[config.mk]
export PLATFORM = ihp-sg13g2
export DESIGN_NAME = digit_edit_ctrl
export DESIGN_NICKNAME = d
export VERILOG_FILES = /design/src/rtl/digit_edit_ctrl.sv
export SDC_FILE = /design/constraint.sdc
export NUM_CORES = 1
export LEC_CHECK = 0
export BUFFER_PORTS_ARGS = -buffer_cell sg13g2_buf_2
export CAP_MARGIN = 20
export CORE_MARGIN = 20
export CORE_UTILIZATION = 40
export CTS_CLUSTER_SIZE = 4
export DETAILED_ROUTE_END_ITERATION = 16
export MAX_ROUTING_LAYER = Metal4
export SLEW_MARGIN = 25
export SYNTH_ARGS = -nofsm -noshare
export SYNTH_HDL_FRONTEND = slang
export SYNTH_SLANG_ARGS = --single-unit
export TNS_END_PERCENT = 50
[constraint.sdc]
create_clock -name clk -period 3.5 [get_ports clk]
set_input_delay 0.35 -clock clk [delete_from_list [all_inputs] [get_ports clk]]
set_output_delay 0.35 -clock clk [all_outputs]
set_load 0.02 [all_outputs]
[src/rtl/digit_edit_ctrl.sv]
// Digit edit controller. It sits after the key debouncer.
// k0 moves the cursor, and on the last digit it commits the working copy.
// k1 increments the digit under the cursor. A held k1 level auto-repeats
// the increment. An idle EDIT state reverts the working copy on timeout.
module digit_edit_ctrl #(
  parameter int NUM_DIGITS     = 4,
  parameter int DIGIT_MAX      = 9,
  parameter int HOLD_CYCLES    = 50_000_000,
  parameter int REPEAT_CYCLES  = 10_000_000,
  parameter int TIMEOUT_CYCLES = 500_000_000,
  parameter int BLINK_CYCLES   = 25_000_000,
  localparam int SEL_W = (NUM_DIGITS > 1) ? $clog2(NUM_DIGITS) : 1
) (
  input  logic                    clk,
  input  logic                    rst,
  input  logic                    k0,
  input  logic                    k1,
  input  logic                    k1_lvl,
  output logic [4*NUM_DIGITS-1:0] value,
  output logic [4*NUM_DIGITS-1:0] work,
  output logic [SEL_W-1:0]        sel,
  output logic [NUM_DIGITS-1:0]   blink_mask,
  output logic                    editing,
  output logic                    commit,
  output logic                    abort
);

  localparam int HOLD_W = $clog2(HOLD_CYCLES + 1);
  localparam int REP_W  = (REPEAT_CYCLES > 1) ? $clog2(REPEAT_CYCLES) : 1;
  localparam int TMO_W  = (TIMEOUT_CYCLES > 1) ? $clog2(TIMEOUT_CYCLES) : 1;
  localparam int BLK_W  = (BLINK_CYCLES > 1) ? $clog2(BLINK_CYCLES) : 1;

  localparam logic [HOLD_W-1:0] HOLD_LAST = HOLD_W'(HOLD_CYCLES - 1);
  localparam logic [HOLD_W-1:0] HOLD_SAT  = HOLD_W'(HOLD_CYCLES);
  localparam logic [REP_W-1:0]  REP_LAST  = REP_W'(REPEAT_CYCLES - 1);
  localparam logic [TMO_W-1:0]  TMO_LAST  = TMO_W'(TIMEOUT_CYCLES - 1);
  localparam logic [BLK_W-1:0]  BLK_LAST  = BLK_W'(BLINK_CYCLES - 1);
  localparam logic [SEL_W-1:0]  SEL_LAST  = SEL_W'(NUM_DIGITS - 1);

  typedef enum logic {IDLE, EDIT} state_t;

  state_t              state;
  logic                pend_k0;
  logic [HOLD_W-1:0]   hold_cnt;
  logic [REP_W-1:0]    rep_cnt;
  logic [TMO_W-1:0]    tmo_cnt;
  logic [BLK_W-1:0]    blink_cnt;
  logic                blink_off;
  logic [4*NUM_DIGITS-1:0] work_inc;

  // Auto-repeat: first shot when the hold reaches HOLD_CYCLES, then every REPEAT_CYCLES
  logic held_long, auto_inc, inc_ev, sel_ev;
  assign held_long = (hold_cnt == HOLD_SAT);
  assign auto_inc  = k1_lvl && (held_long ? (rep_cnt == REP_LAST) : (hold_cnt == HOLD_LAST));
  assign inc_ev    = k1 || auto_inc;
  assign sel_ev    = k0 || pend_k0;

  // Working copy with the cursor digit bumped, wrapping DIGIT_MAX -> 0
  for (genvar i = 0; i < NUM_DIGITS; i++) begin : g_dig
    logic [3:0] d;
    assign d = work[4*i +: 4];
    assign work_inc[4*i +: 4] = (sel != SEL_W'(i)) ? d :
                                (d == 4'(DIGIT_MAX)) ? 4'd0 : d + 4'd1;
  end

  assign blink_mask = (editing && blink_off) ? (NUM_DIGITS'(1) << sel) : '0;

  // Hold/repeat counters run only while editing with k1 held
  always_ff @(posedge clk or posedge rst) begin
    if (rst) begin
      hold_cnt <= '0;
      rep_cnt  <= '0;
    end else if (state != EDIT || !k1_lvl) begin
      hold_cnt <= '0;
      rep_cnt  <= '0;
    end else if (!held_long) begin
      hold_cnt <= hold_cnt + HOLD_W'(1);
      rep_cnt  <= '0;
    end else begin
      rep_cnt  <= (rep_cnt == REP_LAST) ? '0 : rep_cnt + REP_W'(1);
    end
  end

  // Blink phase: starts "on" at EDIT entry, toggles every BLINK_CYCLES
  always_ff @(posedge clk or posedge rst) begin
    if (rst) begin
      blink_cnt <= '0;
      blink_off <= 1'b0;
    end else if (state != EDIT) begin
      blink_cnt <= '0;
      blink_off <= 1'b0;
    end else if (blink_cnt == BLK_LAST) begin
      blink_cnt <= '0;
      blink_off <= ~blink_off;
    end else begin
      blink_cnt <= blink_cnt + BLK_W'(1);
    end
  end

  // Main edit FSM with registered outputs
  always_ff @(posedge clk or posedge rst) begin
    if (rst) begin
      state   <= IDLE;
      value   <= '0;
      work    <= '0;
      sel     <= '0;
      editing <= 1'b0;
      commit  <= 1'b0;
      abort   <= 1'b0;
      pend_k0 <= 1'b0;
      tmo_cnt <= '0;
    end else begin
      commit <= 1'b0;
      abort  <= 1'b0;
      case (state)
        IDLE: begin
          work    <= value;
          pend_k0 <= 1'b0;
          tmo_cnt <= '0;
          sel     <= '0;
          if (k0) begin
            state   <= EDIT;
            editing <= 1'b1;
          end
        end
        EDIT: begin
          if (inc_ev) work <= work_inc;
          // An increment takes the cycle, so a coincident select waits one cycle
          if (inc_ev && sel_ev) begin
            pend_k0 <= 1'b1;
          end else if (sel_ev) begin
            pend_k0 <= 1'b0;
            if (sel == SEL_LAST) begin
              value   <= work;
              commit  <= 1'b1;
              sel     <= '0;
              state   <= IDLE;
              editing <= 1'b0;
            end else begin
              sel <= sel + SEL_W'(1);
            end
          end
          // Any key activity keeps the edit alive. A quiet stretch reverts it.
          if (inc_ev || sel_ev) begin
            tmo_cnt <= '0;
          end else if (tmo_cnt == TMO_LAST) begin
            tmo_cnt <= '0;
            work    <= value;
            abort   <= 1'b1;
            sel     <= '0;
            state   <= IDLE;
            editing <= 1'b0;
          end else begin
            tmo_cnt <= tmo_cnt + TMO_W'(1);
          end
        end
        default: state <= IDLE;
      endcase
    end
  end

endmodule
[ihp-sg13g2_excerpts/config.mk]
# Excerpt of ihp-sg13g2/config.mk
# A value set with ?= is a default, which the design's own settings replace.
export DONT_USE_CELLS += \
sg13g2_lgcp_1 \
sg13g2_sighold \
sg13g2_slgcp_1 \
sg13g2_dfrbp_2
export IO_PLACER_V ?= Metal2
export IO_PLACER_H ?= Metal3
export MIN_ROUTING_LAYER    ?= Metal2
export MAX_ROUTING_LAYER    ?= Metal5
[ihp-sg13g2_excerpts/tech.lef]
# Excerpt of ihp-sg13g2/lef/sg13g2_tech.lef
LAYER Metal1
  TYPE ROUTING ;
  DIRECTION HORIZONTAL ;
  PITCH 0.42 ;
  WIDTH 0.16 ;
END Metal1
LAYER Metal2
  TYPE ROUTING ;
  DIRECTION VERTICAL ;
  PITCH 0.48 ;
  WIDTH 0.20 ;
END Metal2
LAYER Metal3
  TYPE ROUTING ;
  DIRECTION HORIZONTAL ;
  PITCH 0.42 ;
  WIDTH 0.20 ;
END Metal3
LAYER Metal4
  TYPE ROUTING ;
  DIRECTION VERTICAL ;
  PITCH 0.48 ;
  WIDTH 0.20 ;
END Metal4
LAYER Metal5
  TYPE ROUTING ;
  DIRECTION HORIZONTAL ;
  PITCH 0.42 ;
  WIDTH 0.20 ;
END Metal5
# Excerpt of ihp-sg13g2/lef/sg13g2_stdcell.lef
SITE CoreSite
  CLASS CORE ;
  SIZE 0.48 BY 3.78 ;
END CoreSite
[ihp-sg13g2_excerpts/setRC.tcl]
# Excerpt of ihp-sg13g2/setRC.tcl
# Resistance in kohm and capacitance in pF, per um of wire. Final timing uses extracted values instead.
set_layer_rc -layer Metal2 -resistance 2.53519E-03 -capacitance 1.69121E-04
set_layer_rc -layer Metal3 -resistance 1.54329E-03 -capacitance 1.82832E-04
set_layer_rc -layer Metal4 -resistance 6.31424E-04 -capacitance 1.66454E-04
set_layer_rc -layer Metal5 -resistance 6.84051E-04 -capacitance 8.57431E-05
set_wire_rc -signal -resistance 2.07259E-03 -capacitance 1.73072E-04
set_wire_rc -clock -resistance 2.48603E-03 -capacitance 1.44812E-04
[ihp-sg13g2_excerpts/cells.lib]
/* An excerpt, not the whole library; the values are those that the flow read. Cells: for some kinds
   of gate, the type with the most total area after synthesis (run 1). Some cells of the worst setup
   path after layout (run 1) are included. Some of that path's arcs have their delay table, in full.
   Other cells, attributes and tables are omitted. */
/* ihp-sg13g2/lib/sg13g2_stdcell_typ_1p20V_25C.lib */
library (sg13g2_stdcell_typ_1p20V_25C) {
  delay_model : table_lookup;
  capacitive_load_unit (1,pf);
  leakage_power_unit : "1pW";
  time_unit : "1ns";
  voltage_unit : "1V";
  nom_temperature : 25;
  nom_voltage : 1.2;
  operating_conditions (sg13g2_stdcell_typ_1p20V_25C) {
    process : 1;
    temperature : 25;
    voltage : 1.2;
  }
  lu_table_template (TIMING_DELAY_7x7ds1) {
    variable_1 : input_net_transition;
    variable_2 : total_output_net_capacitance;
  }
  cell (sg13g2_dfrbpq_1) {
    area : 48.9888;
    cell_leakage_power : 510.516;
    pin (Q) {
      direction : "output";
      function : "IQ";
    }
    pin (CLK) {
      direction : "input";
      capacitance : 0.00276968;
    }
    pin (D) {
      direction : "input";
      capacitance : 0.00141962;
    }
    pin (RESET_B) {
      direction : "input";
      capacitance : 0.00508666;
    }
    ff (IQ,IQN) {
      clear : "RESET_B'";
      clocked_on : "CLK";
      next_state : "D";
    }
  }
  cell (sg13g2_mux2_1) {
    area : 18.144;
    cell_leakage_power : 246.339;
    pin (X) {
      direction : "output";
      function : "(!S*A0)+(S*A1)";
    }
    pin (A0) {
      direction : "input";
      capacitance : 0.00278055;
    }
    pin (A1) {
      direction : "input";
      capacitance : 0.00288461;
    }
    pin (S) {
      direction : "input";
      capacitance : 0.00505031;
    }
  }
  cell (sg13g2_nor2_1) {
    area : 7.2576;
    cell_leakage_power : 82.9235;
    pin (Y) {
      direction : "output";
      function : "!(A+B)";
    }
    pin (A) {
      direction : "input";
      capacitance : 0.00304068;
    }
    pin (B) {
      direction : "input";
      capacitance : 0.00291906;
    }
  }
  cell (sg13g2_nor4_1) {
    area : 10.8864;
    pin (Y) {
      direction : "output";
      function : "!(A+B+C+D)";
      timing () {
        related_pin : "D";
        timing_sense : negative_unate;
        timing_type : combinational;
        cell_rise (TIMING_DELAY_7x7ds1) {
          index_1 ("0.0186, 0.0966, 0.174, 0.3294, 0.6408, 1.263, 2.5074");
          index_2 ("0.001, 0.0234, 0.039, 0.0648, 0.108, 0.18, 0.3");
          values ( \
            "0.0712824, 0.340684, 0.524092, 0.827121, 1.33399, 2.17858, 3.58569", \
            "0.0957404, 0.36616, 0.550425, 0.854404, 1.36177, 2.2068, 3.61504", \
            "0.114737, 0.393262, 0.577371, 0.881373, 1.38924, 2.23396, 3.64324", \
            "0.142229, 0.450934, 0.636209, 0.939482, 1.44672, 2.29249, 3.70033", \
            "0.181979, 0.553765, 0.752806, 1.06226, 1.56895, 2.41377, 3.82111", \
            "0.239627, 0.705366, 0.941185, 1.28362, 1.81035, 2.65385, 4.05714", \
            "0.326447, 0.919395, 1.21411, 1.62979, 2.23262, 3.13332, 4.55137" \
          );
        }
      }
    }
    pin (A) {
      direction : "input";
      capacitance : 0.00298675;
    }
    pin (B) {
      direction : "input";
      capacitance : 0.003003;
    }
    pin (C) {
      direction : "input";
      capacitance : 0.00297233;
    }
    pin (D) {
      direction : "input";
      capacitance : 0.00283259;
    }
  }
  cell (sg13g2_o21ai_1) {
    area : 9.072;
    pin (Y) {
      direction : "output";
      function : "!((A1+A2)*B1)";
      timing () {
        related_pin : "A1";
        timing_sense : negative_unate;
        timing_type : combinational;
        cell_fall (TIMING_DELAY_7x7ds1) {
          index_1 ("0.0186, 0.0966, 0.174, 0.3294, 0.6408, 1.263, 2.5074");
          index_2 ("0.001, 0.0234, 0.039, 0.0648, 0.108, 0.18, 0.3");
          values ( \
            "0.0463427, 0.141384, 0.206096, 0.312835, 0.491527, 0.788969, 1.28459", \
            "0.0732122, 0.176555, 0.241735, 0.348663, 0.527427, 0.824863, 1.32033", \
            "0.089886, 0.206298, 0.274053, 0.382101, 0.560917, 0.858647, 1.35448", \
            "0.11147, 0.254549, 0.329951, 0.444608, 0.626838, 0.925009, 1.42063", \
            "0.137592, 0.328458, 0.419869, 0.550991, 0.749079, 1.05726, 1.55546", \
            "0.166737, 0.433131, 0.552685, 0.716619, 0.949946, 1.29328, 1.81636", \
            "0.199399, 0.565233, 0.732938, 0.954609, 1.25187, 1.66783, 2.264" \
          );
        }
      }
    }
    pin (A1) {
      direction : "input";
      capacitance : 0.00337155;
    }
    pin (A2) {
      direction : "input";
      capacitance : 0.0033406;
    }
    pin (B1) {
      direction : "input";
      capacitance : 0.00320963;
    }
  }
  cell (sg13g2_or4_1) {
    area : 14.5152;
    pin (X) {
      direction : "output";
      function : "(A+B+C+D)";
      timing () {
        related_pin : "A";
        timing_sense : positive_unate;
        timing_type : combinational;
        cell_fall (TIMING_DELAY_7x7ds1) {
          index_1 ("0.0186, 0.0966, 0.174, 0.3294, 0.6408, 1.263, 2.5074");
          index_2 ("0.001, 0.0234, 0.039, 0.0648, 0.108, 0.18, 0.3");
          values ( \
            "0.186325, 0.273292, 0.314355, 0.376627, 0.47518, 0.635858, 0.90263", \
            "0.21251, 0.299456, 0.341238, 0.403, 0.501472, 0.662333, 0.928837", \
            "0.231399, 0.318971, 0.360401, 0.422785, 0.520952, 0.681753, 0.948369", \
            "0.259576, 0.349301, 0.391453, 0.454151, 0.552887, 0.713769, 0.980452", \
            "0.297874, 0.392412, 0.436033, 0.500334, 0.599201, 0.760749, 1.0277", \
            "0.342544, 0.448359, 0.494647, 0.560988, 0.661532, 0.823234, 1.09098", \
            "0.390952, 0.517973, 0.570618, 0.642783, 0.748923, 0.912335, 1.18113" \
          );
        }
      }
    }
    pin (A) {
      direction : "input";
      capacitance : 0.00258785;
    }
    pin (B) {
      direction : "input";
      capacitance : 0.00249715;
    }
    pin (C) {
      direction : "input";
      capacitance : 0.00246439;
    }
    pin (D) {
      direction : "input";
      capacitance : 0.00238229;
    }
  }
  cell (sg13g2_xor2_1) {
    area : 14.5152;
    cell_leakage_power : 184.817;
    pin (X) {
      direction : "output";
      function : "(A^B)";
    }
    pin (A) {
      direction : "input";
      capacitance : 0.00574527;
    }
    pin (B) {
      direction : "input";
      capacitance : 0.00513561;
    }
  }
}
### The excerpt's cells in the synthesized netlist (run 1)

Cells by type:

| cell type | count | area of all instances (um^2) |
|---|---|---|
| dfrbpq_1 | 144 | 7054.4 |
| xor2_1 | 64 | 929.0 |
| nor2_1 | 122 | 885.4 |
| mux2_1 | 24 | 435.5 |
| nor4_1 | 14 | 152.4 |
| o21ai_1 | 14 | 127.0 |
| or4_1 | 2 | 29.0 |
| other types (22) | 334 | 3231.2 |
| total | 718 | 12843.9 |

### Slew, load and delay along the final worst setup path (run 1)

Loads are pin plus wire capacitance. Wire resistance can move a delay away from a plain table lookup.

| start of the path | value |
|---|---|
| kind | reg-to-reg |
| launch clock arrival | 0.3615 ns |

Arc by arc:

| cell type | pins | edge in and out | wire delay to the input (ns) | slew at the input (ns) | fanout | output load (pF) | cell delay (ns) | arrival at the output (ns) |
|---|---|---|---|---|---|---|---|---|
| dfrbpq_1 | CLK to Q | rise to fall | 0.0000 | 0.0226 | 5 | 0.0198 | 0.2020 | 0.5635 |
| or4_1 | A to X | fall to fall | 0.0002 | 0.0683 | 1 | 0.0033 | 0.2120 | 0.7758 |
| nor4_1 | D to Y | fall to rise | 0.0000 | 0.0426 | 2 | 0.0155 | 0.2537 | 1.0295 |
| nand4_1 | B to Y | rise to fall | 0.0002 | 0.3069 | 2 | 0.0150 | 0.2763 | 1.3060 |
| a22oi_1 | B1 to Y | fall to rise | 0.0003 | 0.2224 | 6 | 0.0273 | 0.3021 | 1.6084 |
| buf_1 | A to X | rise to rise | 0.0006 | 0.2730 | 8 | 0.0332 | 0.2182 | 1.8272 |
| o21ai_1 | A1 to Y | rise to fall | 0.0005 | 0.1421 | 8 | 0.0346 | 0.2419 | 2.0696 |
| buf_1 | A to X | fall to fall | 0.0003 | 0.2180 | 7 | 0.0289 | 0.1844 | 2.2543 |
| buf_1 | A to X | fall to fall | 0.0005 | 0.0972 | 8 | 0.0355 | 0.1691 | 2.4239 |
| mux2_1 | S to X | fall to rise | 0.0006 | 0.1155 | 1 | 0.0016 | 0.1559 | 2.5805 |

| end of the path | value |
|---|---|
| data arrival time | 2.5805 ns |
| data required time | 3.7544 ns |
| slack | 1.1739 ns |

==> results.py, run 1 <==
metrics = {
    "run_status": {
        "status": "finished, violations left",
        "violations": "fanout limit",
    },
    "placed_design": {
        "port_buffers": 45,
        "gp_congestion": 0.577,
        "dp_cells": 765,
        "dp_hpwl_mm": 13.7,
    },
    "timing": {
        "setup_viol": 0,
        "min_period_ns": 2.33,
        "rsz0062_at_grt": "no",
        "finalCritPeriodShare_pct": 66.5,
        "relSlewSlack_pct": 84.7,
        "max_freq_mhz": 430,
        "drv_fanout": 1,
        "whs_ns": 0.187,
        "hold_viol_final": 0,
        "skew_ns": 0.00902,
        "max_slew.worst_pin.slew_ns": 0.383,
        "setup-tns-final_ns": 0,
        "drv_slew": 0,
    },
    "drt": {
        "drt-wirelength-per-cell_um": 22.8,
        "dr.pass1.iters": 4,
        "via_per_inst": 5.90,
        "wirelength_metal2_mm": 10.5,
        "drt_wl_total_mm": 18.9,
        "ant_nets": 0,
        "drcViolationCount": 0,
        "vias": 4899,
        "wl_metal4_um": 305,
        "wl_metal3_mm": 8.14,
        "drtIter0Drc": 188,
    },
    "cts": {
        "clock_latency_ns": 0.37,
        "root_buffer": "buf_8",
        "cts_resized": 0,
        "hold_buffers": 0,
        "cts.clk_slew.worst_paths_ns": 0.02,
        "clkSinkCount": 144,
        "cts_buffers": 49,
        "cts_max_level": 5,
        "clockBufferDepth": 3,
        "tritoncts": "built",
        "postCtsSetupRepairBufs": 0,
    },
    "final_layout": {
        "n_fill_cell": 1753,
        "finalNonFillerCells": 830,
        "seq_area_mm2": 0.00705,
        "fin_util_pct": 47.7,
        "area_growth_pct": 15.4,
        "multiInputGateArea_mm2": 0.00532,
        "drive_gt1_share_pct": 11.7,
        "fin_nets": 821,
        "diodes": 0,
    },
    "floorplan": {
        "rows": 46,
        "die_x_um": 219,
        "n_tap_cell": 0,
        "die_h_um": 219,
        "io-pin-count": 46,
        "core_mm2": 0.0310,
        "initial_core_util_pct": 41.4,
        "dieArea_mm2": 0.0480,
    },
    "critical_path": {
        "r2r_start": "hold_cnt[4]",
        "cpMostUsedCell": "buf_1",
        "cpPeakStageDelay_ns": 0.30,
        "cp_max_fo": 8,
        "cp-end-kind": "flop",
        "cp_cell_sequence": "or4_1 -> nor4_1 -> nand4_1 -> a22oi_1 -> buf_1 -> o21ai_1 -> buf_1 -> buf_1 -> mux2_1",
        "crit_arrival_ns": 2.58,
        "critPathBufInv": 3,
        "startpoint": "hold_cnt[4]",
        "required_ns": 3.75,
        "cp_top_family": "simple AND/OR/NAND/NOR gates",
        "crit_slowest_cell": "a22oi_1",
        "critical_path.startpoint_type": "flop",
        "critPathKind": "reg2reg",
    },
    "synthesis": {
        "synth.area.mux_share_pct": 3.39,
        "synthXorXnorAreaFrac_pct": 12.4,
        "synth_comb_area_leader": "simple AND/OR/NAND/NOR gates",
        "synth_nets": 723,
        "synth.avg_cell_area_um2": 17.9,
        "synth_area_mm2": 0.0128,
        "synth_compound_area_share_pct": 2.10,
        "yosys.area_share.simple_pct": 23.5,
        "yosysWarningCount": 1,
        "synth_cell_types": 29,
        "postSynthCellCount": 718,
        "ys_ff_latch": 144,
        "yosysSeqAreaShare_pct": 54.9,
    },
    "grt": {
        "overflow": 0,
        "antenna_found_initial": 0,
        "track_usage_pct": 7.57,
        "grt_max_degree": 17,
        "grt_pass1_wl_mm": 31.4,
        "grt_pass1_vias": 5232,
    },
    "power": {
        "peakVddDrop_mv": 3.59,
        "finalPower_mw": 5.19,
        "power_leakage_nw": 1100,
        "powerDensity_mw_per_mm2": 351,
    },
    "min_path": {
        "hold_path.class": "in2reg",
        "hp-start": "k0",
    },
    "run": {
        "drv_cap": 0,
    },
}
## layout make-up
cell class	instances	area share, %
inverters	26	0.955
repair buffers	87	4.81
clock inverters	16	0.588
flip-flops and latches	144	47.6
multi-input cells	508	35.9
clock buffers	49	10.2
## logic make-up after synthesis
| family | Yosys count |
|---|---|
| AND/OR/NAND/NOR | 346 |
| flip-flops | 144 |
| AO/OA/AOI/OAI | 28 |
| multiplexers | 24 |
| XOR/XNOR | 110 |
| buffers and inverters | 66 |
## worst paths after layout
path                                 to  slack (ns)  cells past startpoint
min in group asynchronous  hold_cnt[12]        0.36                      2
max reg2reg                     work[1]        1.17                      9
max in group asynchronous     value[12]        2.38                      5
max                             work[1]        1.17                      9
min                               state        0.19                      3
min reg2reg                     work[4]        0.30                      2
## through the flow
step / area [µm²] / setup slack [ns]
3_3_place_gp: 13200 / 1.17
2_1_floorplan: 12800 / 0.486
6_report: 14800 / 1.17
3_5_place_dp: 13200 / 1.12
5_1_grt: 14800 / 0.914
4_1_cts: 14800 / 1.14
## layout by cell type, fill, tap and decap left out, types with 2 or more instances in the layout
cell / n
inv_1: 42
xor2_1: 64
and3_1: 10
or4_1: 2
and4_1: 7
nor4_1: 14
buf_16: 16
dfrbpq_1: 144
xnor2_1: 46
nand2b_1: 15
or2_1: 9
nor2_1: 122
a22oi_1: 6
o21ai_1: 14
nand4_1: 31
buf_8: 33
and2_1: 19
nor4_2: 2
buf_2: 45
nor2b_1: 9
buf_1: 42
nor3_1: 11
a21oi_1: 7
mux2_1: 24
nand2_1: 59
nand3_1: 34
## per-layer routing
layer | global-route usage [%] | vias up | share of wire [%]
Metal1 | - | 2711 | -
Metal2 | 13.7 | 2127 | 55
Metal3 | 8.67 | 61 | 43
Metal4 | 0 | 0 | 1.6
Metal5 | - | - | 0
## cells in the mapped netlist
| master | instances | area share, % |
|---|---|---|
| a21oi_1 | 7 | 0.49 |
| nor4_1 | 14 | 1.2 |
| nor3_2 | 1 | 0.13 |
| buf_2 | 6 | 0.42 |
| nor2_1 | 122 | 6.9 |
| nor3_1 | 11 | 0.78 |
| and2_1 | 19 | 1.3 |
| or4_1 | 2 | 0.23 |
| and4_1 | 7 | 0.79 |
| buf_4 | 2 | 0.23 |
| nand2_1 | 59 | 3.3 |
| nand2b_1 | 15 | 1.1 |
| buf_1 | 31 | 1.8 |
| or3_1 | 1 | 0.099 |
| nand3_1 | 34 | 2.4 |
| mux2_1 | 24 | 3.4 |
| xor2_1 | 64 | 7.2 |
| a22oi_1 | 6 | 0.51 |
| and3_1 | 10 | 0.99 |
| nand4_1 | 31 | 2.6 |
| nor4_2 | 2 | 0.34 |
| buf_8 | 1 | 0.18 |
| xnor2_1 | 46 | 5.2 |
| or2_1 | 9 | 0.64 |
| dfrbpq_1 | 144 | 55 |
| nor2b_1 | 9 | 0.64 |
| inv_1 | 26 | 1.1 |
| a221oi_1 | 1 | 0.11 |
| o21ai_1 | 14 | 0.99 |
## power by group
group          internal, mW  switching [mW]
Combinational         0.269           0.332
Clock                  1.37           0.574
Sequential             2.51           0.143
Total                  4.14            1.05
## tightest hold or removal path: stages
cell	delay (ns)
buf_2	0.07
nor2_1	0.06
a21oi_1	0.04
## state kept, by name, summed over array words and instances (netlist names), 2 cells and up
register and flops:
hold_cnt 26, rep_cnt 24, blink_cnt 25, tmo_cnt 29
work 16, sel 2, value 16
Note: power is estimated with default switching activity, not from simulation.
==> run 2: changes to the inputs <==
- clock period: 3.5 -> 2.4 ns (I/O delays scaled with it)
==> run 2 against run 1 <==
Against the previous run: the flow still finishes with violations (fanout limit); flip-flop and latch count did not move; non-clock buffer count rose by 6; maximum frequency rose by 8.9%; sequential power rose by 46%; clock-buffer cell count did not move; worst setup slack got worse by 0.91 ns; worst hold slack got worse by 0.099 ns; highest routed layer unchanged.
==> results.py, run 2 (synthesized netlist as in run 1, its figures left out) <==
metrics = {
    "run_status": {
        "status": "finished, violations left",
        "violations": "fanout limit",
    },
    "floorplan": {
        "n_tap_cell": 0,
        "dieArea_mm2": 0.0480,
        "core_mm2": 0.0310,
        "die_h_um": 219,
        "io-pin-count": 46,
        "rows": 46,
        "die_x_um": 219,
        "initial_core_util_pct": 41.4,
    },
    "critical_path": {
        "setup.worst_path.end": "work[1]",
        "startpoint": "hold_cnt[4]",
        "cp_max_fo": 8,
        "cp-end-kind": "flop",
        "r2r_start": "hold_cnt[4]",
        "r2r_end": "work[1]",
        "crit_arrival_ns": 2.38,
        "cp_cell_sequence": "or4_1 -> nor4_1 -> nand4_1 -> a22oi_1 -> buf_1 -> buf_1 -> nand3_1 -> mux2_1 -> mux2_1",
        "required_ns": 2.65,
        "ff2ff_setup_slack_ns": 0.26,
        "critPathKind": "reg2reg",
        "worstRegToRegCells": 9,
        "critical_path.startpoint_type": "flop",
        "crit_slowest_cell": "a22oi_1",
        "cpPeakStageDelay_ns": 0.34,
    },
    "timing": {
        "max_freq_mhz": 468,
        "rsz0062_at_grt": "no",
        "drv_slew": 0,
        "drv_fanout": 1,
        "hold_viol_final": 0,
        "whs_ns": 0.0872,
        "max_slew.worst_pin.slew_ns": 0.382,
        "finalCritPeriodShare_pct": 89.0,
        "min_period_ns": 2.14,
        "setup_viol": 0,
        "skew_ns": 0.00791,
        "setup-tns-final_ns": 0,
        "relSlewSlack_pct": 84.8,
    },
    "cts": {
        "cts_resized": 0,
        "clock_latency_ns": 0.37,
        "postCtsSetupRepairBufs": 0,
        "tritoncts": "built",
        "hold_buffers": 0,
        "root_buffer": "buf_8",
        "clkSinkCount": 144,
        "clockBufferDepth": 3,
        "cts.clk_slew.worst_paths_ns": 0.03,
        "cts_buffers": 49,
        "cts_max_level": 5,
    },
    "placed_design": {
        "postPlaceCellArea_mm2": 0.0133,
        "port_buffers": 45,
        "dp_hpwl_mm": 13.8,
        "gp_congestion": 0.580,
        "dp_cells": 771,
    },
    "power": {
        "power_frac_seq_pct": 50.8,
        "powerDensity_mw_per_mm2": 512,
        "p_int_mw": 6.05,
        "p_comb_share_pct": 11.7,
        "power_leakage_nw": 1100,
        "peakVddDrop_mv": 8.43,
        "switching_share_pct": 20.6,
        "clockPowerShare_pct": 37.6,
        "power_switching_mw": 1.56,
    },
    "final_layout": {
        "n_fill_cell": 1743,
        "final_cell_mix": "dfrbpq_1 (144), nor2_1 (122), xor2_1 (64), nand2_1 (59), buf_2 (47)",
        "final_common_cell": "dfrbpq_1",
        "largest_register": "tmo_cnt",
        "largest_reg_flops": 29,
        "finalNonFillerCells": 836,
        "diodes": 0,
        "drive_gt1_share_pct": 12.0,
        "fin_nets": 827,
        "stdcell_area_mm2": 0.0149,
        "largestRegisters": "tmo_cnt (29), hold_cnt (26), blink_cnt (25)",
        "area_growth_pct": 15.7,
    },
    "grt": {
        "overflow": 0,
        "grt_pass1_wl_mm": 32.1,
        "grt_max_degree": 17,
        "track_usage_pct": 7.68,
        "grt_pass1_vias": 5266,
        "antenna_found_initial": 0,
    },
    "min_path": {
        "hold_path.class": "in2reg",
    },
    "drt": {
        "drcViolationCount": 0,
        "dr.pass1.iters": 4,
        "vias": 4881,
        "drt-wirelength-per-cell_um": 22.9,
        "ant_nets": 0,
        "drt_wl_total_mm": 19.1,
        "via_per_inst": 5.84,
        "drtIter0Drc": 149,
    },
    "run": {
        "drv_cap": 0,
    },
}
run 2: cell count changes in the layout (fill, tap and decap cells not counted):
| cell | previous run | this run |
|---|---|---|
| buf_1 | 42 | 46 |
| buf_2 | 45 | 47 |
| inv_1 | 42 | 41 |
| inv_2 | 0 | 1 |
run 2: worst min path at each step:
stage	endpoint	startpoint	cells after the start
after CTS	state	k0	3
after detailed placement	work[8]	value[8]	2
after global routing	state	k0	3
final	state	k0	3
after floorplan	blink_cnt[0]	blink_cnt[0]	1
after global placement	blink_cnt[0]	blink_cnt[0]	1
run 2: power by group through the flow:
stage / sequential [mW] / combinational [mW] / clock, mW
6_report: 3.86 / 0.888 / 2.86
5_1_grt: 3.91 / 0.979 / 3.02
4_1_cts: 3.87 / 0.903 / 2.90
3_5_place_dp: 3.90 / 0.901 / 0
3_3_place_gp: 3.90 / 0.889 / 0
2_1_floorplan: 3.94 / 0.543 / 0
run 2: metal layers:
layer	global-route usage [%]	wire length [µm]	vias to the layer above
Metal5	-	0	-
Metal4	0.119	173	0
Metal3	8.74	8150	23
Metal2	13.9	10800	2147
Metal1	-	-	2711
run 2: metrics by stage:
stage / utilization (%) / power (mW) / setup WS (ns)
2_1_floorplan: - / 4.48 / 0.698
3_3_place_gp: 42.8 / 4.78 / 0.210
3_5_place_dp: 42.8 / 4.80 / 0.215
4_1_cts: 47.9 / 7.67 / 0.209
5_1_grt: 47.9 / 7.91 / 0.0459
6_report: 47.9 / 7.61 / 0.265
run 2: cell type report:
cell class                      instances  area, µm²  area share, %
Clock buffer                           49       1500           10.1
Sequential cell                       144       7050           47.5
Clock inverter                         16       87.1          0.586
Multi-Input combinational cell        508       5320           35.8
Timing Repair Buffer                   93        760           5.11
Inverter                               26        143          0.964
run 2: worst max-delay path, delay by kind of cell, from the launching register on:
family	cells	cell delay [ns]
buf+inv	2	0.35
flops	1	0.20
mux	2	0.27
simple gates	4	0.85
compound gates	1	0.34
==> run 3: changes to the inputs <==
- ABC_AREA: unset -> 1
- MAX_ROUTING_LAYER: Metal4 -> unset
==> run 3 against run 2 <==
Against the previous run: the run still ends with fanout limit unresolved; total power fell by 1.6%; critical endpoint is now rep_cnt[23]; global-route usage fell by 1.8 points; clock power is essentially flat; die area is 2.8% lower; largest power group unchanged; sequential share of layout area increased by 0.72 points; via count is 12% higher; non-clock buffer count down 1; maximum frequency rose by 3.5%; flip-flop and latch count stayed put.
==> results.py, run 3 <==
metrics = {
    "run_status": {
        "status": "finished, violations left",
        "violations": "fanout limit",
    },
    "floorplan": {
        "dieArea_mm2": 0.0467,
        "core_mm2": 0.0299,
        "rows": 45,
        "io-pin-count": 46,
        "initial_core_util_pct": 41.5,
        "die_x_um": 216,
        "n_tap_cell": 0,
        "die_h_um": 216,
    },
    "synthesis": {
        "yosys.area.top_type": "dfrbpq_1",
        "postSynthCellCount": 809,
        "yosysWarningCount": 1,
        "synth_nets": 814,
        "synth.avg_cell_area_um2": 15.3,
        "synth_common_cells": "dfrbpq_1 (144), nor2_1 (130), inv_1 (121)",
        "synth_top_area_share_pct": 56.9,
        "synth_most_common_cell": "dfrbpq_1",
        "synth_cell_types": 25,
        "synth_area_mm2": 0.0124,
        "yosysSeqAreaShare_pct": 56.9,
        "ys_ff_latch": 144,
        "synth_flop_cell": "dfrbpq_1",
        "synth_area_leaders": "dfrbpq_1 (57%), nor3_1 (7.9%), nor2_1 (7.6%)",
    },
    "final_layout": {
        "final_common_cell": "dfrbpq_1",
        "n_fill_cell": 1713,
        "final_cell_mix": "dfrbpq_1 (144), inv_1 (136), nor2_1 (130), nand2_1 (110), nor3_1 (108)",
        "fin_util_pct": 49.0,
        "largest_reg_flops": 29,
        "largestRegisters": "tmo_cnt (29), hold_cnt (26), blink_cnt (25)",
        "largest_register": "tmo_cnt",
        "stdcell_area_mm2": 0.0146,
        "diodes": 0,
        "fin_nets": 941,
        "finalNonFillerCells": 950,
        "area_growth_pct": 18.1,
        "drive_gt1_share_pct": 13.1,
    },
    "timing": {
        "drv_slew": 0,
        "whs_ns": 0.0742,
        "skew_ns": 0.00628,
        "hold_viol_final": 0,
        "rsz0062_at_grt": "no",
        "finalCritPeriodShare_pct": 86.0,
        "drv_fanout": 1,
        "setup_viol": 0,
        "setup-tns-final_ns": 0,
        "max_slew.worst_pin.slew_ns": 0.268,
        "min_period_ns": 2.06,
        "max_freq_mhz": 485,
        "relSlewSlack_pct": 89.3,
    },
    "drt": {
        "drtIter0Drc": 137,
        "via_per_inst": 5.77,
        "ant_nets": 0,
        "drt_wl_total_mm": 20.0,
        "drt-wirelength-per-cell_um": 21.0,
        "vias": 5483,
        "dr.pass1.iters": 4,
        "drcViolationCount": 0,
    },
    "cts": {
        "root_buffer": "buf_8",
        "clkSinkCount": 144,
        "tritoncts": "built",
        "cts_buffers": 49,
        "clockBufferDepth": 3,
        "cts_max_level": 5,
        "clock_latency_ns": 0.37,
        "cts.clk_slew.worst_paths_ns": 0.03,
    },
    "placed_design": {
        "port_buffers": 45,
        "dp_hpwl_mm": 14.8,
        "dp_cells": 883,
        "postPlaceCellArea_mm2": 0.0130,
        "gp_congestion": 0.465,
    },
    "power": {
        "power_switching_mw": 1.55,
        "power_leakage_nw": 1030,
        "p_int_mw": 5.94,
        "powerDensity_mw_per_mm2": 511,
        "p_comb_share_pct": 11.1,
        "clockPowerShare_pct": 38.0,
        "switching_share_pct": 20.7,
        "power_frac_seq_pct": 50.9,
        "peakVddDrop_mv": 10.1,
    },
    "grt": {
        "track_usage_pct": 5.85,
        "grt_pass1_vias": 5573,
        "grt_max_degree": 17,
        "overflow": 0,
        "antenna_found_initial": 0,
        "grt_pass1_wl_mm": 33.1,
    },
    "critical_path": {
        "cp_max_fo": 5,
        "required_ns": 2.65,
        "r2r_end": "rep_cnt[23]",
        "worstRegToRegCells": 12,
        "r2r_start": "rep_cnt[0]",
        "cp-end-kind": "flop",
        "cpMostUsedCell": "nor3_2",
        "ff2ff_setup_slack_ns": 0.34,
        "cp_cell_sequence": "nand2_2 -> nor3_2 -> nand4_1 -> buf_4 -> nor3_2 -> nand4_1 -> nor3_2 -> nand4_1 -> nor3_2 -> nand3_1 -> nand2_1 -> nor2b_2",
        "crit_slowest_cell": "nand4_1",
        "cpPeakStageDelay_ns": 0.25,
        "critical_path.startpoint_type": "flop",
        "critPathKind": "reg2reg",
        "crit_arrival_ns": 2.31,
    },
    "run": {
        "drv_cap": 0,
    },
    "min_path": {
        "hold_path_depth": 3,
        "hold_path.class": "in2reg",
        "hp-start": "k0",
        "min_to": "state",
    },
}
-- run 3: changes by cell type after synthesis, sizes merged, moves of 9 or more --
cell   previous run  this run
xor2             64         0
nor2            122       134
buf              40        16
nand2            59       115
nor2b             9        18
and2             19         9
xnor2            46         2
inv              26       121
nor3             12       115
a21oi             7        25
mux2             24         0
o21ai            14        31
-- run 3: logic make-up after synthesis --
group / Yosys count / share of synthesized area, %
buffers and inverters: 137 / 6.25
xor gates and xnor gates: 2 / 0.234
AOI/OAI and AO/OA: 64 / 4.87
and+or+nand+nor: 462 / 31.8
DFF: 144 / 56.9
-- run 3: final cells by class --
cell class | count | area (µm²) | share of cell area [%]
clock buffer | 49 | 1500 | 10.3
clock inverter | 16 | 87.1 | 0.595
inverter | 121 | 660 | 4.51
multi-input combinational | 528 | 4570 | 31.2
sequential | 144 | 7050 | 48.2
timing repair buffer | 92 | 766 | 5.23
-- run 3: power by group through the flow --
| stage | sequential [mW] | clock [mW] | combinational [mW] |
|---|---|---|---|
| 2_1_floorplan | 3.92 | 0 | 0.415 |
| 3_3_place_gp | 3.84 | 0 | 0.830 |
| 3_5_place_dp | 3.85 | 0 | 0.838 |
| 4_1_cts | 3.82 | 2.88 | 0.844 |
| 5_1_grt | 3.85 | 3.01 | 0.936 |
| 6_report | 3.81 | 2.85 | 0.828 |
-- run 3: per-layer routing --
layer / vias to the layer above / wire length (µm) / global-route usage (%)
Metal5: - / 7 / 0
Metal4: 3 / 390 / 0.253
Metal3: 70 / 8220 / 9.01
Metal2: 2392 / 11400 / 14.8
Metal1: 3018 / - / -
-- run 3: worst max-delay path by stage --
stage / start / endpoint / slack [ns] / cells after the start
final: rep_cnt[0] / rep_cnt[23] / 0.34 / 12
after global routing: blink_cnt[0] / blink_cnt[24] / 0.05 / 15
after CTS: rep_cnt[0] / value[1] / 0.25 / 16
after detailed placement: rep_cnt[0] / value[8] / 0.28 / 16
after global placement: rep_cnt[0] / value[8] / 0.35 / 16
after floorplan: tmo_cnt[0] / tmo_cnt[26] / 0.63 / 19
-- run 3: per-stage QoR --
stage	power [mW]	setup WS, ns
detailed placement	4.68	0.285
CTS	7.55	0.251
global placement	4.67	0.355
finish	7.49	0.337
floorplan	4.33	0.627
global route	7.80	0.0537
-- run 3: critical path: cells and delay by family (launching register included) --
kind	cells	cell delay (ns)
flops	1	0.20
simple gates	11	1.62
buf+inv	1	0.11
-- run 3: timing repair --
action	4_1_cts	5_1_grt
hold buffers	0	0
setup endpoints to repair	0	8
setup buffers	0	2
resized for setup	0	2
